===== src/rtl/rd_pkg.sv =====
// rd_pkg: shared definitions for the read-side vector loader.
//   state_e      loader FSM states
//   *_DEF        default widths used as parameter defaults by rd_vec_loader
package rd_pkg;

    localparam int unsigned N_DEF     = 32;
    localparam int unsigned W_DEF     = 8;
    localparam int unsigned LANES_DEF = 4;
    localparam int unsigned LEN_W_DEF = 16;

    typedef enum logic [1:0] {
        IDLE,
        RUN,
        DRAIN
    } state_e;

endpackage


===== src/rtl/rd_addr_gen.sv =====
// rd_addr_gen: N-bit read-address counter.
//   clk, rst   clock, async active-high reset (clears addr)
//   load       synchronous load of load_val (priority over en)
//   load_val   value to load
//   en         increment by one, wrapping modulo 2^N
//   addr       current address
module rd_addr_gen #(
    parameter int unsigned N = 32
) (
    input  logic         clk,
    input  logic         rst,
    input  logic         load,
    input  logic [N-1:0] load_val,
    input  logic         en,
    output logic [N-1:0] addr
);

    logic [N-1:0] addr_q;

    always_ff @(posedge clk or posedge rst) begin
        if (rst) begin
            addr_q <= '0;
        end else if (load) begin
            addr_q <= load_val;
        end else if (en) begin
            addr_q <= addr_q + N'(1);
        end
    end

    assign addr = addr_q;

endmodule


===== src/rtl/rd_vec_loader.sv =====
// rd_vec_loader: walks consecutive addresses, issues single-word reads to a
// 1-cycle-latency memory, packs LANES words into a vector and hands it out
// over a valid/ready handshake.
//   clk, rst            clock, async active-high reset
//   start               command strobe (only honoured in IDLE)
//   base_addr, num_vecs command operands, latched on accepted start
//   mem_addr, mem_re    read request; data returns on mem_rdata next cycle
//   mem_rdata           read data
//   vec_out, vec_valid  output vector (lane 0 = lowest address in low bits)
//   vec_ready           consumer ready
//   busy                FSM not idle
//   done                one-cycle pulse after the command completes
module rd_vec_loader
    import rd_pkg::*;
#(
    parameter int unsigned N     = N_DEF,
    parameter int unsigned W     = W_DEF,
    parameter int unsigned LANES = LANES_DEF,
    parameter int unsigned LEN_W = LEN_W_DEF
) (
    input  logic               clk,
    input  logic               rst,
    input  logic               start,
    input  logic [N-1:0]       base_addr,
    input  logic [LEN_W-1:0]   num_vecs,
    output logic [N-1:0]       mem_addr,
    output logic               mem_re,
    input  logic [W-1:0]       mem_rdata,
    output logic [LANES*W-1:0] vec_out,
    output logic               vec_valid,
    input  logic               vec_ready,
    output logic               busy,
    output logic               done
);

    localparam int unsigned CW = $clog2(LANES + 1);

    state_e                    state_q, state_d;
    logic [CW-1:0]             iss_cnt_q, iss_cnt_d;
    logic [CW-1:0]             rcv_cnt_q, rcv_cnt_d;
    logic [LEN_W-1:0]          vecs_left_q, vecs_left_d;
    logic [LANES-1:0][W-1:0]   asm_q, asm_d;
    logic [LANES*W-1:0]        vec_q, vec_d;
    logic                      valid_q, valid_d;
    logic                      rd_pending_q;
    logic                      done_q, done_d;
    logic                      addr_load;
    logic                      hs;
    logic                      xfer;

    rd_addr_gen #(
        .N (N)
    ) u_addr_gen (
        .clk      (clk),
        .rst      (rst),
        .load     (addr_load),
        .load_val (base_addr),
        .en       (mem_re),
        .addr     (mem_addr)
    );

    assign hs   = valid_q && vec_ready;
    // Output register is free when empty or being drained this cycle.
    assign xfer = (state_q == RUN) && (rcv_cnt_q == CW'(LANES)) && (!valid_q || vec_ready);

    always_comb begin
        state_d     = state_q;
        iss_cnt_d   = iss_cnt_q;
        rcv_cnt_d   = rcv_cnt_q;
        vecs_left_d = vecs_left_q;
        asm_d       = asm_q;
        vec_d       = vec_q;
        valid_d     = valid_q;
        done_d      = 1'b0;
        mem_re      = 1'b0;
        addr_load   = 1'b0;

        if (hs) begin
            valid_d = 1'b0;
        end

        if (rd_pending_q) begin
            for (int i = 0; i < LANES; i++) begin
                if (rcv_cnt_q == CW'(i)) begin
                    asm_d[i] = mem_rdata;
                end
            end
            rcv_cnt_d = rcv_cnt_q + CW'(1);
        end

        unique case (state_q)
            IDLE: begin
                if (start) begin
                    if (num_vecs != '0) begin
                        addr_load   = 1'b1;
                        vecs_left_d = num_vecs;
                        iss_cnt_d   = '0;
                        rcv_cnt_d   = '0;
                        state_d     = RUN;
                    end else begin
                        done_d = 1'b1;
                    end
                end
            end
            RUN: begin
                if (xfer) begin
                    vec_d       = asm_q;
                    valid_d     = 1'b1;
                    iss_cnt_d   = '0;
                    rcv_cnt_d   = '0;
                    vecs_left_d = vecs_left_q - LEN_W'(1);
                    if (vecs_left_q == LEN_W'(1)) begin
                        state_d = DRAIN;
                    end
                end else if ((iss_cnt_q < CW'(LANES)) && (vecs_left_q != '0)) begin
                    mem_re    = 1'b1;
                    iss_cnt_d = iss_cnt_q + CW'(1);
                end
            end
            DRAIN: begin
                if (hs) begin
                    state_d = IDLE;
                    done_d  = 1'b1;
                end
            end
            default: state_d = IDLE;
        endcase
    end

    always_ff @(posedge clk or posedge rst) begin
        if (rst) begin
            state_q      <= IDLE;
            iss_cnt_q    <= '0;
            rcv_cnt_q    <= '0;
            vecs_left_q  <= '0;
            asm_q        <= '0;
            vec_q        <= '0;
            valid_q      <= 1'b0;
            rd_pending_q <= 1'b0;
            done_q       <= 1'b0;
        end else begin
            state_q      <= state_d;
            iss_cnt_q    <= iss_cnt_d;
            rcv_cnt_q    <= rcv_cnt_d;
            vecs_left_q  <= vecs_left_d;
            asm_q        <= asm_d;
            vec_q        <= vec_d;
            valid_q      <= valid_d;
            rd_pending_q <= mem_re;
            done_q       <= done_d;
        end
    end

    assign vec_out   = vec_q;
    assign vec_valid = valid_q;
    assign busy      = (state_q != IDLE);
    assign done      = done_q;

endmodule

===== config.mk =====
export PLATFORM = asap7
export DESIGN_NAME = rd_vec_loader
export DESIGN_NICKNAME = d
export VERILOG_FILES = /design/src/rtl/rd_pkg.sv /design/src/rtl/rd_addr_gen.sv /design/src/rtl/rd_vec_loader.sv
export SDC_FILE = /design/constraint.sdc
export NUM_CORES = 1
export LEC_CHECK = 0
export ABC_CLOCK_PERIOD_IN_PS = 430
export BUFFER_PORTS_ARGS = -buffer_cell BUFx3_ASAP7_75t_R
export CORE_MARGIN = 1
export CORE_UTILIZATION = 57
export CORNER = TC
export CTS_CLUSTER_SIZE = 25
export DETAILED_ROUTE_END_ITERATION = 6
export PLACE_DENSITY = 0.82
export SLEW_MARGIN = 20
export SYNTH_ARGS = -nofsm -noshare
export SYNTH_HDL_FRONTEND = slang
export SYNTH_HIERARCHICAL = 1
export SYNTH_MINIMUM_KEEP_SIZE = 0
export SYNTH_SLANG_ARGS = --single-unit

===== constraint.sdc =====
# times in ps, capacitances in fF
create_clock -name clk -period 430 [get_ports clk]
set_input_delay 21.5 -clock clk [delete_from_list [all_inputs] [get_ports clk]]
set_output_delay 21.5 -clock clk [all_outputs]
set_load 2 [all_outputs]

==> metrics.yaml, run 1 <==
rsz0062_at_grt: "no"
drv_cap: 0
worst-path-stages: 11
synthTopCellsByCount: "123 x DFFASRHQNx1, 94 x INVx1, 75 x NAND2x1"
relSlewSlack_pct: 42.8
ys_types: 40
yosysSeqAreaShare_pct: 48.7
drtIter0Drc: 189
die_h_um: 15.0
syn-cell-area_um2: 95.7
num_vias: 7588
initial_core_util_pct: 58.4
synth-xor-area-share_pct: 4.34
cp_max_fo: 12
setup_violations: 0
critical_path_required_ps: 493
synth_comb_area_leader: "simple AND/OR/NAND/NOR gates"
rrSetupSlack_ps: 14
routedWlPerCell_um: 1.89
worstSetupEndpoint: "u_addr_gen/addr[21]"
cpPeakStageDelay_ps: 73
netlist.area_leader.share_pct: 48.7
whs_ps: 4.34
finClkSkew_ps: 5.38
min_path_type: "input port to flip-flop"
yosysWarnings: 33
nets: 1100
io_pins: 128
synth_fa_ha_area_share_pct: 0
die-area_um2: 224
cts-root-buf: "BUFx4"
worstReg2RegEnd: "u_addr_gen/addr[21]"
wl_m2_um: 684
area_delta_synth_final_pct: 34.0
crit_family: "simple AND/OR/NAND/NOR gates"
cp-startpoint: "vecs_left_q[1]"
worst-r2r-cell-count: 11
clock.fmax_mhz: 2400
setup_tns_ps: 0
grt-ovfl-total: 0
critPathLaunchType: "flip-flop"
min_period_ps: 416
fillers: 685
clkSinkCount: 123
critPathBufInv: 3
crit_arrival_ps: 479
place_congestion: 0.583
cts_buffers: 17
synthSimpleGateAreaFrac_pct: 20.6
finalCritPeriodShare_pct: 96.8
die_x_um: 15.0
crit_type: "flip-flop to flip-flop"
timing.final.max_slew_violations: 0
worstMarginPinSlew_ps: 183
track_usage_pct: 11.9
fp-row-count: 47
synth.avg_cell_area_um2: 0.146
vias_per_cell: 6.63
cp_common_cell: "AND2x2"
ctsLongestPathBuffers: 2
fin_util_pct: 78.3
synthTopCellsByArea: "DFFASRHQNx1 49%, OA21x2 7.0%, NAND2x1 6.9%"
antenna_cells_inserted: 0
cp_cell_sequence: "AND4x2 -> AND2x2 -> AOI21x1 -> AND2x2 -> INVx1 -> BUFx3 -> OR2x2 -> OR5x1 -> AND3x1 -> AO21x1 -> BUFx2"
ys_seq_elements: 123
vdd_drop_max_uv: 4150
synth_compound_area_share_pct: 18.8
powerDensity_nw_per_um2: 13300
synth.most_common_cell: "DFFASRHQNx1"
clk_latency_ps: 83
outcome: "complete, no violations"
port_buffers: 127
synth_top_area_cell: "DFFASRHQNx1"
ys_async_sr_fraction_pct: 100
routed_wl_mm: 2.16
grt_first_pass_wirelength_mm: 3.47
drive_gt1_share_pct: 42.6
core_um2: 164
routed-wl-m3_mm: 1.12
ant_nets: 0
grt_pass1_vias: 7247
clk_pin_slew_ps: 14
grt_max_degree: 44
crit_slowest_cell: "DFFASRHQNx1"
cts_tree: "done"
cts.htree.levels: 4
hold_viol: 0
synth_ff_type: "DFFASRHQNx1"
leakagePower_nw: 97.4
drc: 0
synth_cells: 656
drt_first_pass_iters: 4
wl_m4_um: 289
dp_hpwl_mm: 1.49
reg2reg_from: "vecs_left_q[1]"
endpoint_kind: "flip-flop"
-- worst min-delay path by stage --
stage	slack, ps	cells after the start	from	endpoint
final	4	4	num_vecs[9]	vecs_left_q[9]
after CTS	0.8	4	mem_rdata[1]	asm_q[9]
after detailed placement	43	3	base_addr[14]	u_addr_gen/addr[14]
after global routing	1	4	mem_rdata[3]	asm_q[11]
after global placement	42	3	base_addr[14]	u_addr_gen/addr[14]
after floorplan	26	2	base_addr[14]	u_addr_gen/addr[14]
-- per-layer routing --
layer / part of all wire, % / global-route usage, % / vias up
M1: - / - / 2835
M2: 32 / 25.4 / 4037
M3: 52 / 25.0 / 630
M4: 13 / 4.65 / 86
M5: 3.1 / 3.24 / 0
M6: 0 / 0 / 0
M7: 0 / 0 / -
-- layout make-up --
type                       count  area [um^2]  share of cell area, %
sequential                   123         46.6                   36.4
multi-input combinational    401         41.9                   32.6
timing repair buffer         278         22.6                   17.6
tie                          123         5.38                   4.19
clock buffer                  25         4.45                   3.47
inverter                      96         4.26                   3.32
tap                           94         2.74                   2.14
clock inverter                 5        0.394                  0.307
-- tightest hold or removal path, cell delays in order --
cell	delay, ps
BUFx2	15
BUFx3	17
OA21x2	22
AO221x1	23
-- kinds of logic (layout without fill, tap and decap cells) --
| group | count (synthesis) | in the layout |
|---|---|---|
| xor+xnor | 25 | 25 |
| simple gates | 211 | 211 |
| other cells | 2 | 123 |
| flops | 123 | 123 |
| compound gates | 165 | 165 |
| buf+inv | 130 | 404 |
-- per-stage QoR --
| step | power [W] | instance area (um^2) | std cells | setup WS, ps |
|---|---|---|---|---|
| after floorplan | 0.00115 | 101 | 777 | 35.5 |
| after global placement | 0.00131 | 114 | 982 | 44.7 |
| after detailed placement | 0.00132 | 114 | 982 | 36.6 |
| after CTS | 0.00170 | 128 | 1141 | 20.7 |
| after global routing | 0.00175 | 128 | 1145 | 7.64 |
| final | 0.00170 | 128 | 1145 | 13.9 |
-- what timing repair did --
action | 4_1_cts | 5_1_grt
gates resized for setup | 0 | 0
endpoints found under the hold margin | 156 | 7
hold buffers | 129 | 4
setup buffers | 0 | 0
-- cells in the final DEF, fill, tap and decap left out, types with 2 or more instances in the layout --
cell / instances
OA211x2: 4
AND5x1: 3
NAND3x1: 2
AND2x4: 2
OA22x2: 2
BUFx2: 137
AO21x1: 41
OR2x2: 9
AOI22x1: 10
INVx1: 93
INVx3: 5
AND4x1: 6
OR3x1: 20
AOI21x1: 7
OA21x2: 66
AO21x2: 3
AO221x1: 6
AND2x2: 31
AO22x1: 2
DFFASRHQNx1: 123
AND3x1: 23
AND4x2: 2
OR5x1: 13
BUFx3: 142
BUFx6f: 3
TIEHIx1: 123
NAND2x1: 75
BUFx10: 19
OAI22x1: 7
NOR2x1: 5
INVx2: 2
OR4x1: 19
XOR2x2: 2
AO32x1: 3
XNOR2x2: 13
XNOR2x1: 10
OAI21x1: 11
-- flip-flops by register name (all words and copies together), names as in the netlist --
signal           count
asm_q               32
u_addr_gen/addr     32
vec_out             32
vecs_left_q         16
iss_cnt_q            3
rcv_cnt_q            3
state_q              2
done                 1
rd_pending_q         1
vec_valid            1
-- report_power, final --
part / leakage (nW) / internal (W) / switching [W]
combinational: 67.9 / 0.000386 / 0.000330
sequential: 22.6 / 0.000530 / 0.000107
clock: 6.90 / 0.000213 / 0.000133
total: 97.4 / 0.00113 / 0.000571
Power figures use the tool's default switching activity.
==> inputs of run 2 (changes only) <==
--- a/config.mk
+++ b/config.mk
@@ -16,6 +16,4 @@
 export SLEW_MARGIN = 20
 export SYNTH_ARGS = -nofsm -noshare
 export SYNTH_HDL_FRONTEND = slang
-export SYNTH_HIERARCHICAL = 1
-export SYNTH_MINIMUM_KEEP_SIZE = 0
 export SYNTH_SLANG_ARGS = --single-unit
==> metrics.yaml, run 2 <==
fin_ws_ps: 14.0
vias_per_cell: 6.71
cts-root-buf: "BUFx4"
critical_path_required_ps: 409
nets: 1091
cts.htree.levels: 4
yosysSeqAreaShare_pct: 49.0
synth_ff_type: "DFFASRHQNx1"
outcome: "complete, no violations"
min_path_type: "input port to flip-flop"
core_um2: 163
gr-usage-m4_pct: 3.32
setup_tns_ps: 0
leakagePower_nw: 91.8
ys_async_sr_fraction_pct: 100
layout_commonest_cell: "BUFx2"
dp_hpwl_mm: 1.41
routedWlPerCell_um: 1.90
num_vias: 7633
critPathLaunchType: "flip-flop"
antenna_cells_inserted: 0
drv_cap: 0
netlist.area_leader.share_pct: 49.0
drive_gt1_share_pct: 43.6
routed_wl_mm: 2.16
mostFrequentLayoutCells: "148 x BUFx2, 129 x BUFx3, 123 x DFFASRHQNx1, 123 x TIEHIx1, 91 x INVx1"
ctsLongestPathBuffers: 2
cp_cell_sequence: "AND4x1 -> AND4x2 -> AND3x4 -> NOR2x2 -> BUFx3"
ys_types: 40
cpPeakStageDelay_ps: 82
synth.most_common_cell: "DFFASRHQNx1"
worstMarginPinSlew_ps: 175
drtIter0Drc: 228
die_x_um: 14.9
grt_max_degree: 79
fin_util_pct: 78.6
port_buffers: 127
powerDensity_nw_per_um2: 15100
cts_tree: "done"
io_pins: 128
track_usage_pct: 11.9
min_period_ps: 416
finClkSkew_ps: 6.32
vdd_drop_max_uv: 4990
yosysWarnings: 1
endpoint_kind: "output port"
crit_arrival_ps: 394
clock.fmax_mhz: 2400
initial_core_util_pct: 58.4
relSlewSlack_pct: 45.2
crit_type: "flip-flop to output port"
hold_viol: 0
clkSinkCount: 123
synth.avg_cell_area_um2: 0.146
cts_buffers: 17
finalCritPeriodShare_pct: 96.7
ant_nets: 0
setup_violations: 0
grt_first_pass_wirelength_mm: 3.49
clk_pin_slew_ps: 15
drc: 0
area_delta_synth_final_pct: 34.6
timing.final.max_slew_violations: 0
place_ws_ps: 49.3
place_congestion: 0.577
synthTopCellsByArea: "DFFASRHQNx1 49%, OA21x2 7.5%, NAND2x1 6.6%"
grt_pass1_vias: 7267
rsz0062_at_grt: "no"
die-area_um2: 223
synthTopCellsByCount: "123 x DFFASRHQNx1, 92 x INVx1, 72 x NAND2x1"
synth_top_area_cell: "DFFASRHQNx1"
drt_first_pass_iters: 4
gr-max-usage-layer: "M2"
clk_latency_ps: 85
grt-ovfl-total: 0
cp_max_fo: 25
synth_cells: 651
ys_seq_elements: 123
die_h_um: 14.9
use_m2_pct: 25.6
crit_slowest_cell: "DFFASRHQNx1"
syn-cell-area_um2: 95.2
fillers: 691
fp-row-count: 47
grtUsagem3_pct: 25.5
[run 2: cell count changes after synthesis, sizes merged, moves of 3 or more]
cell   before  now
OA21       66   70
AND4        8   12
OR4        19   25
NAND2      76   72
INV        96   93
XNOR2      23   26
AND3       23   12
OR5        13    6
AO221       6    2
OA211       4    8
BUF        34   39
[run 2: worst paths after layout]
check | slack, ps | end | startpoint | depth (start not counted)
setup / recovery | 14 | mem_re | vecs_left_q[1] | 5
hold / removal | 4 | done | vec_ready | 5
setup reg to reg | 52 | u_addr_gen.addr[5] | rcv_cnt_q[0] | 7
hold reg to reg | 64 | vecs_left_q[10] | vecs_left_q[10] | 1
max in group asynchronous | 270 | state_q[1] | rst | 6
min in group asynchronous | 8 | u_addr_gen.addr[20] | rst | 5
[run 2: kinds of logic (layout without fill, tap and decap cells)]
family,Yosys count,after routing,synth area share (%)
xor gates and xnor gates,27,27,4.78
DFF,123,123,49.0
AOI/OAI and AO/OA,166,166,18.8
buffers and inverters,132,403,7.73
other,1,123,0.0459
and+or+nand+nor,202,202,19.7
[run 2: power breakdown]
group / internal (W) / switching (W) / total, W
sequential: 0.000574 / 0.000144 / 0.000718
combinational: 0.000455 / 0.000405 / 0.000861
clock: 0.000192 / 0.000163 / 0.000355
[run 2: layout make-up]
class                   count  area [um^2]  share of cell area (%)
flip-flops and latches    123         46.6                    36.4
multi-input cells         395         41.2                    32.2
repair buffers            278         22.3                    17.4
tie cells                 123         5.38                    4.20
inverters                  93         4.11                    3.21
clock buffers              19         3.65                    2.84
well taps                  94         2.74                    2.14
clock inverters            13         2.13                    1.66
[run 2: through the flow]
step | power, W | instance area, um^2 | cells | hold WS (ps)
2_1_floorplan | 0.00133 | 101 | 773 | 27.4
3_3_place_gp | 0.00151 | 112 | 959 | 44.8
3_5_place_dp | 0.00152 | 112 | 959 | 45.0
4_1_cts | 0.00192 | 128 | 1132 | 0.0610
5_1_grt | 0.00199 | 128 | 1138 | 0.957
6_report | 0.00193 | 128 | 1138 | 3.95
[run 2: what timing repair did]
item,in CTS,in global routing
endpoints found under the hold margin,127,13
hold buffers,141,6
setup endpoints to repair,1,1
gates resized for setup,1,1
setup buffers,0,0
[run 2: routing by layer]
metal | routed length (um) | share of wire (%) | vias up
M7 | 0 | 0 | -
M6 | 0 | 0 | 0
M5 | 89 | 4.1 | 0
M4 | 249 | 12 | 93
M3 | 1150 | 53 | 632
M2 | 679 | 31 | 4125
M1 | - | - | 2783
[run 2: critical path: cells and delay by family, from the launching register on]
family,cells,cell delay [ps]
flip-flops,1,82
AND/OR/NAND/NOR,4,194
buffers and inverters,1,31
